File: src/rtl/i2s_pkg.sv
// Shared I2S definitions: channel encoding, receiver states, default word width.
package i2s_pkg;

  // Default bits per channel word, shared by the receiver and the transmitter.
  localparam int DEFAULT_DATA_WIDTH = 16;

  // LRCK level encoding for the two channels.
  localparam logic LR_LEFT  = 1'b0;
  localparam logic LR_RIGHT = 1'b1;

  // Receiver framing state.
  typedef enum logic [1:0] {
    ST_SYNC  = 2'd0,
    ST_LEFT  = 2'd1,
    ST_RIGHT = 2'd2
  } rx_state_e;

  // True when an LRCK change at a bit-clock rise closes a right word and opens a left one.
  function automatic logic is_right_to_left(input logic lr_prev, input logic lr_now);
    return (lr_prev == LR_RIGHT) && (lr_now == LR_LEFT);
  endfunction

endpackage

File: src/rtl/i2s_rx_if.sv
// Output side of the I2S receiver: stereo sample with valid/ready and status pulses.
interface i2s_rx_if #(
  parameter int DATA_WIDTH = 16
) ();

  logic [2*DATA_WIDTH-1:0] sample;
  logic                    valid;
  logic                    ready;
  logic                    overrun;
  logic                    len_err;

  modport master (
    output sample,
    output valid,
    output overrun,
    output len_err,
    input  ready
  );

  modport slave (
    input  sample,
    input  valid,
    input  overrun,
    input  len_err,
    output ready
  );

endinterface

File: src/rtl/i2s_sync_edge.sv
// Two-flop synchroniser for one pin, with optional rising-edge detect on the
// synchronised level. All pin-to-clkin crossing goes through this block.
module i2s_sync_edge #(
  parameter bit EDGE_EN = 1'b1
) (
  input  logic clk,
  input  logic rst,
  input  logic d,
  output logic q,
  output logic rise
);

  logic [1:0] sync_q;
  logic [1:0] sync_d;

  // Shift the pin level one stage deeper each clock.
  always_comb begin
    sync_d = {sync_q[0], d};
  end

  // Synchroniser flops.
  always_ff @(posedge clk or posedge rst) begin
    if (rst) begin
      sync_q <= 2'b00;
    end else begin
      sync_q <= sync_d;
    end
  end

  assign q = sync_q[1];

  generate
    if (EDGE_EN) begin : g_edge
      logic dly_q;
      logic dly_d;

      // Previous synchronised level, for edge detection.
      always_comb begin
        dly_d = sync_q[1];
      end

      // Delay flop behind the synchroniser.
      always_ff @(posedge clk or posedge rst) begin
        if (rst) begin
          dly_q <= 1'b0;
        end else begin
          dly_q <= dly_d;
        end
      end

      assign rise = sync_q[1] & ~dly_q;
    end else begin : g_no_edge
      assign rise = 1'b0;
    end
  endgenerate

endmodule

File: src/rtl/i2s_rx.sv
// I2S slave receiver: oversamples SCK/LRCK/SD in the clkin domain, assembles
// MSB-first channel words and emits {left,right} frames on a valid/ready port.
module i2s_rx
  import i2s_pkg::*;
#(
  parameter int DATA_WIDTH = DEFAULT_DATA_WIDTH,
  parameter int CNT_WIDTH  = 6
) (
  input  logic      clkin,
  input  logic      rst,
  input  logic      sck,
  input  logic      lrck,
  input  logic      sd,
  i2s_rx_if.master  out_if
);

  // Reset: asserts with rst, releases two clkin edges later.
  logic [1:0] rst_sync_q;
  logic [1:0] rst_sync_d;
  logic       rst_int;

  // Walk zeros into the reset synchroniser once rst drops.
  always_comb begin
    rst_sync_d = {rst_sync_q[0], 1'b0};
  end

  // Reset synchroniser: async set, sync release.
  always_ff @(posedge clkin or posedge rst) begin
    if (rst) begin
      rst_sync_q <= 2'b11;
    end else begin
      rst_sync_q <= rst_sync_d;
    end
  end

  assign rst_int = rst_sync_q[1];

  // Pin synchronisers; only SCK needs an edge.
  logic sck_lvl_s;
  logic sck_rise_s;
  logic lr_now_s;
  logic lr_rise_s;
  logic sd_s;
  logic sd_rise_s;
  logic unused_s;

  i2s_sync_edge #(.EDGE_EN(1'b1)) u_sck_sync (
    .clk(clkin), .rst(rst_int), .d(sck),  .q(sck_lvl_s), .rise(sck_rise_s)
  );
  i2s_sync_edge #(.EDGE_EN(1'b0)) u_lr_sync (
    .clk(clkin), .rst(rst_int), .d(lrck), .q(lr_now_s),  .rise(lr_rise_s)
  );
  i2s_sync_edge #(.EDGE_EN(1'b0)) u_sd_sync (
    .clk(clkin), .rst(rst_int), .d(sd),   .q(sd_s),      .rise(sd_rise_s)
  );

  assign unused_s = sck_lvl_s | lr_rise_s | sd_rise_s;

  // Receiver state.
  rx_state_e               state_q,   state_d;
  logic                    lr_prev_q, lr_prev_d;
  logic [DATA_WIDTH-1:0]   shift_q,   shift_d;
  logic [CNT_WIDTH-1:0]    cnt_q,     cnt_d;
  logic [DATA_WIDTH-1:0]   left_q,    left_d;
  logic [2*DATA_WIDTH-1:0] sample_q,  sample_d;
  logic                    valid_q,   valid_d;
  logic                    overrun_q, overrun_d;
  logic                    len_err_q, len_err_d;

  logic [DATA_WIDTH-1:0]   word_s;
  logic [CNT_WIDTH-1:0]    cnt_inc_s;
  logic                    len_bad_s;

  // Current word with this rise's SD bit placed left-aligned; bits past DATA_WIDTH are dropped.
  always_comb begin
    word_s = shift_q;
    for (int i = 0; i < DATA_WIDTH; i++) begin
      if (int'(cnt_q) == DATA_WIDTH - 1 - i) begin
        word_s[i] = sd_s;
      end else begin
        word_s[i] = shift_q[i];
      end
    end
    if (&cnt_q) begin
      cnt_inc_s = cnt_q;
    end else begin
      cnt_inc_s = cnt_q + CNT_WIDTH'(1'b1);
    end
    len_bad_s = (int'(cnt_inc_s) != DATA_WIDTH);
  end

  // Framing FSM, word assembly and output handshake.
  always_comb begin
    state_d   = state_q;
    lr_prev_d = lr_prev_q;
    shift_d   = shift_q;
    cnt_d     = cnt_q;
    left_d    = left_q;
    sample_d  = sample_q;
    overrun_d = 1'b0;
    len_err_d = 1'b0;

    if (valid_q && out_if.ready) begin
      valid_d = 1'b0;
    end else begin
      valid_d = valid_q;
    end

    if (sck_rise_s) begin
      lr_prev_d = lr_now_s;
      if (lr_now_s != lr_prev_q) begin
        // This bit is the LSB of the word that just ended; next rise starts a new word.
        shift_d = '0;
        cnt_d   = '0;
        case (state_q)
          ST_SYNC: begin
            if (is_right_to_left(lr_prev_q, lr_now_s)) begin
              state_d = ST_LEFT;
            end else begin
              state_d = ST_SYNC;
            end
          end
          ST_LEFT: begin
            len_err_d = len_bad_s;
            if (lr_now_s == LR_RIGHT) begin
              left_d  = word_s;
              state_d = ST_RIGHT;
            end else begin
              state_d = ST_LEFT;
            end
          end
          ST_RIGHT: begin
            len_err_d = len_bad_s;
            if (lr_now_s == LR_LEFT) begin
              sample_d  = {left_q, word_s};
              valid_d   = 1'b1;
              overrun_d = valid_q & ~out_if.ready;
              state_d   = ST_LEFT;
            end else begin
              state_d = ST_RIGHT;
            end
          end
          default: begin
            state_d = ST_SYNC;
          end
        endcase
      end else begin
        shift_d = word_s;
        cnt_d   = cnt_inc_s;
      end
    end else begin
      lr_prev_d = lr_prev_q;
    end
  end

  // Receiver registers.
  always_ff @(posedge clkin or posedge rst_int) begin
    if (rst_int) begin
      state_q   <= ST_SYNC;
      lr_prev_q <= 1'b0;
      shift_q   <= '0;
      cnt_q     <= '0;
      left_q    <= '0;
      sample_q  <= '0;
      valid_q   <= 1'b0;
      overrun_q <= 1'b0;
      len_err_q <= 1'b0;
    end else begin
      state_q   <= state_d;
      lr_prev_q <= lr_prev_d;
      shift_q   <= shift_d;
      cnt_q     <= cnt_d;
      left_q    <= left_d;
      sample_q  <= sample_d;
      valid_q   <= valid_d;
      overrun_q <= overrun_d;
      len_err_q <= len_err_d;
    end
  end

  assign out_if.sample  = sample_q;
  assign out_if.valid   = valid_q;
  assign out_if.overrun = overrun_q;
  assign out_if.len_err = len_err_q;

endmodule

File: src/flat_wrapper.sv
// flat-port wrapper written by rule: the top's interface ports become plain ports
module i2s_rx_flat import i2s_pkg::*;
#(
  parameter int DATA_WIDTH = DEFAULT_DATA_WIDTH,
  parameter int CNT_WIDTH  = 6
)
  (clkin, rst, sck, lrck, sd, out_if_sample, out_if_valid, out_if_overrun, out_if_len_err, out_if_ready);
  i2s_rx_if #(.DATA_WIDTH(DATA_WIDTH)) out_if_i ();
  input  logic clkin;
  input  logic rst;
  input  logic sck;
  input  logic lrck;
  input  logic sd;
  output wire logic [$bits(out_if_i.sample)-1:0] out_if_sample;
  output wire logic [$bits(out_if_i.valid)-1:0] out_if_valid;
  output wire logic [$bits(out_if_i.overrun)-1:0] out_if_overrun;
  output wire logic [$bits(out_if_i.len_err)-1:0] out_if_len_err;
  input wire logic [$bits(out_if_i.ready)-1:0] out_if_ready;
  assign out_if_sample = out_if_i.sample;
  assign out_if_valid = out_if_i.valid;
  assign out_if_overrun = out_if_i.overrun;
  assign out_if_len_err = out_if_i.len_err;
  assign out_if_i.ready = out_if_ready;
  i2s_rx #(.DATA_WIDTH(DATA_WIDTH), .CNT_WIDTH(CNT_WIDTH)) u_core (.clkin(clkin), .rst(rst), .sck(sck), .lrck(lrck), .sd(sd), .out_if(out_if_i));
endmodule
File: config.mk
export PLATFORM = asap7
export DESIGN_NAME = i2s_rx_flat
export DESIGN_NICKNAME = d
export VERILOG_FILES = /design/src/rtl/i2s_pkg.sv /design/src/rtl/i2s_rx_if.sv /design/src/rtl/i2s_sync_edge.sv /design/src/rtl/i2s_rx.sv /design/src/flat_wrapper.sv
export SDC_FILE = /design/constraint.sdc
export NUM_CORES = 1
export LEC_CHECK = 0
export ABC_AREA = 1
export BUFFER_PORTS_ARGS = -buffer_cell BUFx2_ASAP7_75t_R
export CORE_MARGIN = 1
export CORE_UTILIZATION = 55
export CORNER = TC
export DETAILED_ROUTE_END_ITERATION = 12
export GPL_ROUTABILITY_DRIVEN = 0
export PLACE_DENSITY = 0.85
export SKIP_LAST_GASP = 1
export SLEW_MARGIN = 20
export SYNTH_ARGS = -nofsm -noshare
export SYNTH_HDL_FRONTEND = slang
export SYNTH_SLANG_ARGS = --single-unit
File: constraint.sdc
# times in ps, capacitances in fF
create_clock -name clkin -period 380 [get_ports clkin]
set_input_delay 76 -clock clkin [delete_from_list [all_inputs] [get_ports clkin]]
set_output_delay 76 -clock clkin [all_outputs]
set_load 1 [all_outputs]
==> results of run 1 <==
-- worst register-to-register path: stages (launching register included) --
cell and delay (ps):
DFFASRHQNx1 67, INVx3 32, NAND2x2 37, INVx6 23, NAND2x2 16, NOR2x2 41
BUFx3 48, OAI21x1 19, NAND2x1 14
-- cell type report --
class                   count  area [um2]  share of cell area
tie cells                  86        3.76              0.0514
clock buffers              12        1.37              0.0187
repair buffers             49        3.88              0.0530
clock inverters             4       0.365             0.00498
inverters                  75        3.44              0.0470
multi-input cells         245        25.9               0.354
flip-flops and latches     85        32.2               0.440
well taps                  78        2.27              0.0311
-- how the worst max path moves through the flow --
stage / start / endpoint / slack, ps
detailed placement: u_core.u_sck_sync.sync_q[1]$_DFF_PP0_ / u_core.out_if.sample[29]$_DFFE_PP0P_ / 72
floorplan: u_core.rst_sync_q[1]$_DFF_PP1_ / u_core.cnt_q[0]$_DFFE_PP0P_ / 108
global route: u_core.u_sck_sync.sync_q[1]$_DFF_PP0_ / u_core.out_if.sample[12]$_DFFE_PP0P_ / 55
CTS: u_core.u_sck_sync.sync_q[1]$_DFF_PP0_ / u_core.out_if.sample[12]$_DFFE_PP0P_ / 70
global placement: u_core.u_sck_sync.sync_q[1]$_DFF_PP0_ / u_core.out_if.sample[31]$_DFFE_PP0P_ / 78
finish: u_core.u_sck_sync.sync_q[1]$_DFF_PP0_ / u_core.out_if.sample[12]$_DFFE_PP0P_ / 68
-- stage by stage --
step	hold slack, ps	cells	util	area, um2	setup slack (ps)
6_report	8.73	634	0.647	73.2	67.9
5_1_grt	3.44	634	0.647	73.2	55.1
4_1_cts	7.43	634	0.647	73.2	69.7
3_5_place_dp	47.0	618	0.632	71.5	71.5
3_3_place_gp	46.8	618	0.632	71.5	78.4
2_1_floorplan	46.6	511	-	68.0	108
-- kinds of logic after synthesis --
kind of cell | after synthesis | synth area share
XOR/XNOR | 2 | 0.00498
other | 2 | 0.00136
flip-flops | 85 | 0.501
AO/OA/AOI/OAI | 113 | 0.198
AND/OR/NAND/NOR | 130 | 0.199
buffers and inverters | 95 | 0.0954
-- per-layer routing --
layer / vias to the layer above / GRT usage
M7: - / 0
M6: 0 / 0
M5: 0 / 0.0278
M4: 33 / 0.0226
M3: 202 / 0.165
M2: 2172 / 0.182
M1: 1487 / -
-- layout by cell type, fill, tap and decap left out, types with 2 or more instances in the layout --
cell type,Yosys,final
BUFx4,0,9
INVx3,2,4
NAND3x1,14,14
AO21x1,18,18
AND3x1,3,3
BUFx3,7,6
BUFx2,5,41
BUFx6f,2,3
NAND2x2,4,4
TIEHIx1,1,85
OAI21x1,53,53
INVx6,1,2
NOR2x2,2,2
AOI21x1,35,35
AND2x2,6,6
INVx2,2,2
XOR2x2,2,2
OAI22x1,3,3
DFFASRHQNx1,85,85
NOR2x1,51,51
INVx1,70,70
NAND2x1,47,47
-- report_power, final --
| part | internal (mW) | leakage [nW] | switching [mW] |
|---|---|---|---|
| logic | 0.115 | 32.6 | 0.179 |
| clock network | 0.0707 | 2.12 | 0.0926 |
| registers | 0.311 | 13.3 | 0.0375 |
-- sequential cells by signal, indices dropped and copies added (netlist names), 2 cells and up --
name                      cells
u_core.out_if.sample         32
u_core.left_q                16
u_core.shift_q               16
u_core.cnt_q                  6
u_core.rst_sync_q             2
u_core.state_q                2
u_core.u_lr_sync.sync_q       2
u_core.u_sck_sync.sync_q      2
u_core.u_sd_sync.sync_q       2
==> reports/results.tsv, run 1 <==
metric	value	unit
status	completed	
ys_top_cells_by_count	DFFASRHQNx1 (85), INVx1 (70), OAI21x1 (53)	
start_kind	flip-flop	
fmax	3.20	GHz
drtPass1Iterations	4	
setup_viol	0	
die_h	12.8	um
max_cap_violations	0	
critPathTopFamily	simple AND/OR/NAND/NOR gates	
highest_layer	M5	
cts.sinks	85	
synth_cells	427	
path_buf_inv	3	
grt_usage	0.0809	
rows	39	
crit_arrival	360	ps
tns	0	ps
wl_m2	371	um
m4_length	85	um
fin_total_pwr	806	uW
first_iter_violations	123	
worstRegToRegCells	8	
relSlewSlack	0.658	
cts_resized	0	
cellLeakagePower	48.0	nW
cp_max_fo	18	
yosysWarnings	1	
fillers	588	
cpPeakStageDelay	67	ps
cts.path.max_buffers	2	
cp_slowest_cell	DFFASRHQNx1	
seq_area_frac_synth	0.501	
synthTopCellsByArea	DFFASRHQNx1 (50%), OAI21x1 (9.6%), NOR2x1 (6.9%)	
synth_top_area_cell	DFFASRHQNx1	
cts.hold.buffers_added	0	
clkTransAtPathRegs	26	ps
core	113	um2
routed_via_density	6.14	
worstHoldPathType	in -> reg	
wl_per_cell	1.60	um
path_cells	INVx3 > NAND2x2 > INVx6 > NAND2x2 > NOR2x2 > BUFx3 > OAI21x1 > NAND2x1	
crit_cells	8	
hold_start	sck	
overflow	0	
dieWidth	12.8	um
ant_nets	0	
cellPowerDensity	11000	nW/um2
cp_common_cell	NAND2x2	
fin_crit	312	ps
drive_gt1_frac	0.156	
m3_length	530	um
yosysMostFrequentCell	DFFASRHQNx1	
clock_latency	64	ps
cts_setup_buffers	0	
cp.required	428	ps
hold_violations	0	
rrSetupSlack	68	ps
initial_core_util	0.569	
finalClockSkew	4.03	ps
slew_violations	0	
cts_tree	built	
antenna_cells	0	
crit-reg2reg-launch	u_core.u_sck_sync.sync_q[1]$_DFF_PP0_	
numCtsBuffers	9	
portBuffers	40	
die_area	164	um2
remaining_drc_errors	0	
max_slew.worst_pin.slew	109	ps
synthFlopType	DFFASRHQNx1	
wl	1020	um
vias	3894	
yosys_register_bits	85	
clockRootBuffer	BUFx4	
grt_pass1_wl	1720	um
yosys.area.top_type_share	0.501	
avgSynthCellArea	0.151	um2
rsz0062_at_grt	false	
worstSetupPathType	reg -> reg	
nets	557	
synth.distinct_cells	31	
grt_pass1_vias	3642	
async_flop_share	1.00	
synth_area	64.4	um2
rr_endpoint	u_core.out_if.sample[12]$_DFFE_PP0P_	
hold_depth	1	
dp_hpwl	765	um
grt_max_degree	58	
io_pins	41	
timing.final.crit_share	0.821	
holdPathEnd	u_core.u_sck_sync.sync_q[0]$_DFF_PP0_	
syn2layout_area_growth	13.8	%
irDropWorstVdd	0.00547	V
h-tree-depth	3	
end_kind	flip-flop	
Note: power is estimated with default switching activity, not from simulation.
==> run 2, diff against run 1 <==
Clock period 380 ps to 300 ps, I/O delays scaled along.
==> run 2 against run 1 <==
Compared with the run above: cell area increased by 0.54%; combinational power increased by 28%; count of clock-buffer cells in the layout decreased by 2; setup slack got worse by 43 ps; clock power increased by 18%; largest cell class unchanged; highest routed layer unchanged; routed wire length decreased by 1.7%; total power increased by 25%; critical path depth decreased by 1; sequential cell count unchanged; critical path type unchanged; clock skew increased by 1.3 ps; die area unchanged.
==> reports/results.tsv, run 2 (synthesized netlist as in run 1, its figures left out) <==
metric	value	unit	change
syn2layout_area_growth	14.4	%	
power.internal	610	uW	+23%
clockPowerShare	0.192		-0.011
cp_common_cell	NOR2x1		
routed_via_density	6.11		-0.56%
cpPeakStageDelay	68	ps	about the same
max_slew.worst_pin.slew	151	ps	+41.8 ps
tns	0	ps	unchanged
start_kind	flip-flop		
cts.sinks	85		unchanged
p_sw	399	uW	+29%
rows	39		unchanged
h-tree-depth	3		unchanged
fmax	3.63	GHz	+13%
antenna_cells	0		unchanged
post-route-util	0.651		+0.00348
hold_violations	0		unchanged
worstHoldPathType	in -> reg		
clock_latency	66	ps	+2 ps
timing.final.crit_share	0.918		+0.0962
max_cap_violations	0		unchanged
grt_pass1_vias	3585		-1.6%
cts.path.max_buffers	2		unchanged
rsz0062_at_grt	false		
cellLeakagePower	48.6	nW	+1.3%
vias	3915		+0.54%
first_iter_violations	88		-28%
placed_cells	621		+0.49%
cellPowerDensity	13700	nW/um2	+25%
wl	998	um	-1.7%
numCtsBuffers	9		unchanged
cts.hold.buffers_added	4		+4
overflow	0		unchanged
die_area	164	um2	unchanged
clockRootBuffer	BUFx4		
relSlewSlack	0.528		-0.131
end_kind	flip-flop		
power_frac_comb	0.371		+0.006
drive_gt1_frac	0.167		+0.0105
seq_area	32.2	um2	unchanged
remaining_drc_errors	0		unchanged
dp_hpwl	754	um	-1.5%
dieWidth	12.8	um	unchanged
path_cells	INVx1 > NAND2x1 > NOR2x1 > AND2x2 > BUFx6f > NOR2x1 > AOI21x1		
clkTransAtPathRegs	29	ps	+3 ps
cts_tree	built		
nets	564		+1.3%
irDropWorstVdd	0.00674	V	+23%
grt_usage	0.0792		-0.00175
core	113	um2	unchanged
largest_register_ffs	32		unchanged
status	completed		
cts_setup_buffers	0		unchanged
fin_total_pwr	1.01	mW	+25%
grt_max_degree	50		-14%
portBuffers	40		unchanged
cp_slowest_cell	DFFASRHQNx1		
cp_max_fo	32		+14
switching_share	0.396		+0.0120
worstSetupPathType	reg -> reg		
ant_nets	0		unchanged
slew_violations	0		unchanged
cp.required	346	ps	-82 ps
crit_arrival	321	ps	-39 ps
multi_input_area	25.9	um2	unchanged
final_cell_mix	DFFASRHQNx1 (85), TIEHIx1 (85), INVx1 (70)		
fillers	548		-6.8%
setup_viol	0		unchanged
fin_crit	275	ps	-36.9 ps
wl_per_cell	1.56	um	-2.7%
die_h	12.8	um	unchanged
final_cell_count_no_fill	641		+1.1%
cts_resized	0		unchanged
finalClockSkew	5.29	ps	+1.26 ps
seq_power_share	0.437		+0.004
drtPass1Iterations	3		-1
io_pins	41		unchanged
grt_pass1_wl	1700	um	-1.4%
initial_core_util	0.569		unchanged
-- run 2: changes by cell type in the layout (fill, tap and decap cells not counted) --
cell / change
BUFx8: -1
INVx3: -1
BUFx2: +4
BUFx3: +3
BUFx10: -1
INVx6: +1
INVx4: +2
-- run 2: layout make-up --
| type | count | area share |
|---|---|---|
| Sequential cell | 85 | 0.438 |
| Multi-Input combinational cell | 245 | 0.352 |
| Timing Repair Buffer | 56 | 0.0602 |
| Tie cell | 86 | 0.0511 |
| Inverter | 75 | 0.0467 |
| Tap cell | 78 | 0.0309 |
| Clock buffer | 10 | 0.0135 |
| Clock inverter | 6 | 0.00792 |
-- run 2: worst max-delay path: cells and delay by family, from the launching register on --
family / cells / cell delay, ps
and+or+nand+nor: 4 / 92
DFF: 1 / 68
buffers and inverters: 2 / 62
AOI/OAI and AO/OA: 1 / 16
-- run 2: through the flow --
step                      worst slack (ps)  area [um2]  hold WS (ps)
after global placement                38.4        71.7          46.7
after detailed placement              30.4        71.7          47.2
final                                 24.7        73.6          6.96
after floorplan                       28.1        68.0          46.0
after global routing                  15.6        73.6          3.66
after CTS                             31.7        73.6          6.52
-- run 2: path summary, 6_finish.rpt --
kind | start | depth (start not counted) | slack, ps | endpoint
worst min register to register | u_core.u_sck_sync.sync_q[0]$_DFF_PP0_ | 1 | 44 | u_core.u_sck_sync.sync_q[1]$_DFF_PP0_
max in group asynchronous | u_core.rst_sync_q[1]$_DFF_PP1_ | 1 | 175 | u_core.left_q[11]$_DFFE_PP0P_
worst max-delay path | u_core.lr_prev_q$_DFFE_PP0P_ | 7 | 25 | u_core.out_if.sample[5]$_DFFE_PP0P_
worst max register to register | u_core.lr_prev_q$_DFFE_PP0P_ | 7 | 25 | u_core.out_if.sample[5]$_DFFE_PP0P_
worst min-delay path | lrck | 2 | 7 | u_core.u_lr_sync.sync_q[0]$_DFF_PP0_
min in group asynchronous | rst | 3 | 10 | u_core.rst_sync_q[0]$_DFF_PP1_
-- run 2: metal layers --
metal,share of wire,vias up,GRT usage,routed length [um]
M1,-,1501,-,-
M2,0.37,2182,0.180,368
M3,0.52,206,0.161,519
M4,0.084,26,0.0197,84
M5,0.025,0,0.0276,25
M6,0,0,0,0
M7,0,-,0,0
-- run 2: power by group through the flow --
stage / combinational, mW / clock, mW / sequential, mW
floorplan: 0.296 / 0 / 0.446
global placement: 0.368 / 0 / 0.449
detailed placement: 0.375 / 0 / 0.451
CTS: 0.378 / 0.195 / 0.442
global route: 0.399 / 0.207 / 0.447
finish: 0.375 / 0.193 / 0.441
==> run 3, diff against run 2 <==
Settings changed: CTS_BUF_LIST set to BUFx16f_ASAP7_75t_R.
==> run 3 against run 2 <==
Compared with the run above: count of clock-buffer cells in the layout shrank 1; non-clock buffer count fell by 4; via count hardly changed; sequential power is 0.9% higher; routed wire length rose by 1.0%; critical endpoint unchanged.
==> reports/results.tsv, run 3 (synthesized netlist as in run 1, its figures left out) <==
metric	value	unit	change
rsz0062_at_grt	false		
tns	0	ps	unchanged
start_kind	flip-flop		
wl_per_cell	1.58	um	+1.6%
cts.hold.buffers_added	0		-4
hold_violations	0		unchanged
cts_setup_buffers	0		unchanged
cts.path.max_buffers	2		unchanged
relSlewSlack	0.528		about the same
fmax	3.61	GHz	-0.70%
rows	39		unchanged
core	113	um2	unchanged
vias	3917		+0.051%
portBuffers	40		unchanged
final_cell_mix	DFFASRHQNx1 (85), TIEHIx1 (85), INVx1 (71)		
remaining_drc_errors	0		unchanged
worst_slack	22.8	ps	-1.93 ps
dp_slack	30.4	ps	unchanged
setup_viol	0		unchanged
path_cells	INVx1 > NAND2x1 > NOR2x1 > AND2x2 > BUFx6f > NOR2x1 > AOI21x1		
die_h	12.8	um	unchanged
cp_common_cell	NOR2x1		
die_area	164	um2	unchanged
wl	1010	um	+1.0%
worstHoldPathType	in -> async		
cellLeakagePower	51.8	nW	+6.6%
grt_usage	0.0800		+0.000773
overflow	0		unchanged
cpPeakStageDelay	63	ps	-5 ps
initial_core_util	0.569		unchanged
cp_max_fo	32		unchanged
io_pins	41		unchanged
dieWidth	12.8	um	unchanged
timing.final.crit_share	0.924		+0.00643
max_cap_violations	0		unchanged
cts.sinks	85		unchanged
dp_hpwl	754	um	unchanged
h-tree-depth	3		unchanged
drive_gt1_frac	0.159		-0.00775
first_iter_violations	85		-3.4%
numCtsBuffers	9		unchanged
status	completed		
dpl-instance-area	71.7	um2	unchanged
path_buf_inv	2		unchanged
final_area	75.3	um2	+2.2%
post-route-util	0.665		+0.0146
clock_latency	48	ps	-18 ps
slew_violations	0		unchanged
grt_pass1_wl	1700	um	+0.35%
syn2layout_area_growth	16.9	%	
grt_pass1_vias	3592		+0.20%
clkTransAtPathRegs	12	ps	-17 ps
end_kind	flip-flop		
crit_arrival	302	ps	-18 ps
worstSetupPathType	reg -> reg		
largest_register_ffs	32		unchanged
antenna_cells	0		unchanged
ant_nets	0		unchanged
max_slew.worst_pin.slew	151	ps	+0.00578 ps
drtPass1Iterations	3		unchanged
irDropWorstVdd	0.00852	V	+26%
cp.required	325	ps	-20 ps
finalClockSkew	3.57	ps	-1.72 ps
cellPowerDensity	15800	nW/um2	+15%
fillers	535		-2.4%
grt_max_degree	50		unchanged
cts_tree	built		
cp_slowest_cell	DFFASRHQNx1		
clockRootBuffer	BUFx16f		
critPathTopFamily	simple AND/OR/NAND/NOR gates		
nets	560		-0.71%
routed_via_density	6.15		+0.68%
fin_crit	277	ps	+1.93 ps
cts_resized	0		unchanged
run 3: cell count changes in the layout (fill, tap and decap cells not counted), sizes merged:
cell and change:
BUF -5, INV +1
run 3: power breakdown:
group	total (mW)	switching (mW)	internal, mW	leakage, nW
Clock	0.366	0.148	0.218	5.35
Sequential	0.445	0.0473	0.398	13.3
Combinational	0.375	0.228	0.146	33.2
run 3: cell type report:
| class | count | area, um2 | area share |
|---|---|---|---|
| Tie cell | 86 | 3.76 | 0.0500 |
| Timing Repair Buffer | 52 | 4.14 | 0.0550 |
| Inverter | 75 | 3.44 | 0.0457 |
| Clock inverter | 7 | 0.627 | 0.00833 |
| Sequential cell | 85 | 32.2 | 0.428 |
| Tap cell | 78 | 2.27 | 0.0302 |
| Multi-Input combinational cell | 245 | 25.9 | 0.344 |
| Clock buffer | 9 | 2.89 | 0.0384 |
run 3: worst register-to-register path: stages (launching register included):
cell and delay [ps]:
DFFASRHQNx1 63, INVx1 27, NAND2x1 27, NOR2x1 16, AND2x2 23, BUFx6f 32, NOR2x1 50, AOI21x1 17
run 3: path summary, 6_finish.rpt:
check                                                        end                                   from  depth (start not counted)  slack [ps]
max                          u_core.out_if.sample[5]$_DFFE_PP0P_           u_core.lr_prev_q$_DFFE_PP0P_                          7          23
min                               u_core.rst_sync_q[0]$_DFF_PP1_                                    rst                          2          14
max reg2reg                  u_core.out_if.sample[5]$_DFFE_PP0P_           u_core.lr_prev_q$_DFFE_PP0P_                          7          23
min reg2reg                u_core.u_sck_sync.sync_q[1]$_DFF_PP0_  u_core.u_sck_sync.sync_q[0]$_DFF_PP0_                          1          46
max in group asynchronous          u_core.left_q[13]$_DFFE_PP0P_         u_core.rst_sync_q[1]$_DFF_PP1_                          1         175
min in group clkin          u_core.u_lr_sync.sync_q[0]$_DFF_PP0_                                   lrck                          1          14
run 3: metrics by stage:
step,instances,power (mW),hold WS [ps]
2_1_floorplan,511,0.742,46.0
3_3_place_gp,621,0.817,46.7
3_5_place_dp,621,0.826,47.2
4_1_cts,637,1.19,12.4
5_1_grt,637,1.23,12.0
6_report,637,1.19,14.3
run 3: metal layers:
metal | up-vias | GRT usage | wire (um) | share of wire
M7 | - | 0 | 0 | 0
M6 | 0 | 0 | 0 | 0
M5 | 0 | 0.0291 | 30 | 0.030
M4 | 30 | 0.0216 | 92 | 0.091
M3 | 212 | 0.163 | 524 | 0.52
M2 | 2182 | 0.179 | 361 | 0.36
M1 | 1493 | - | - | -
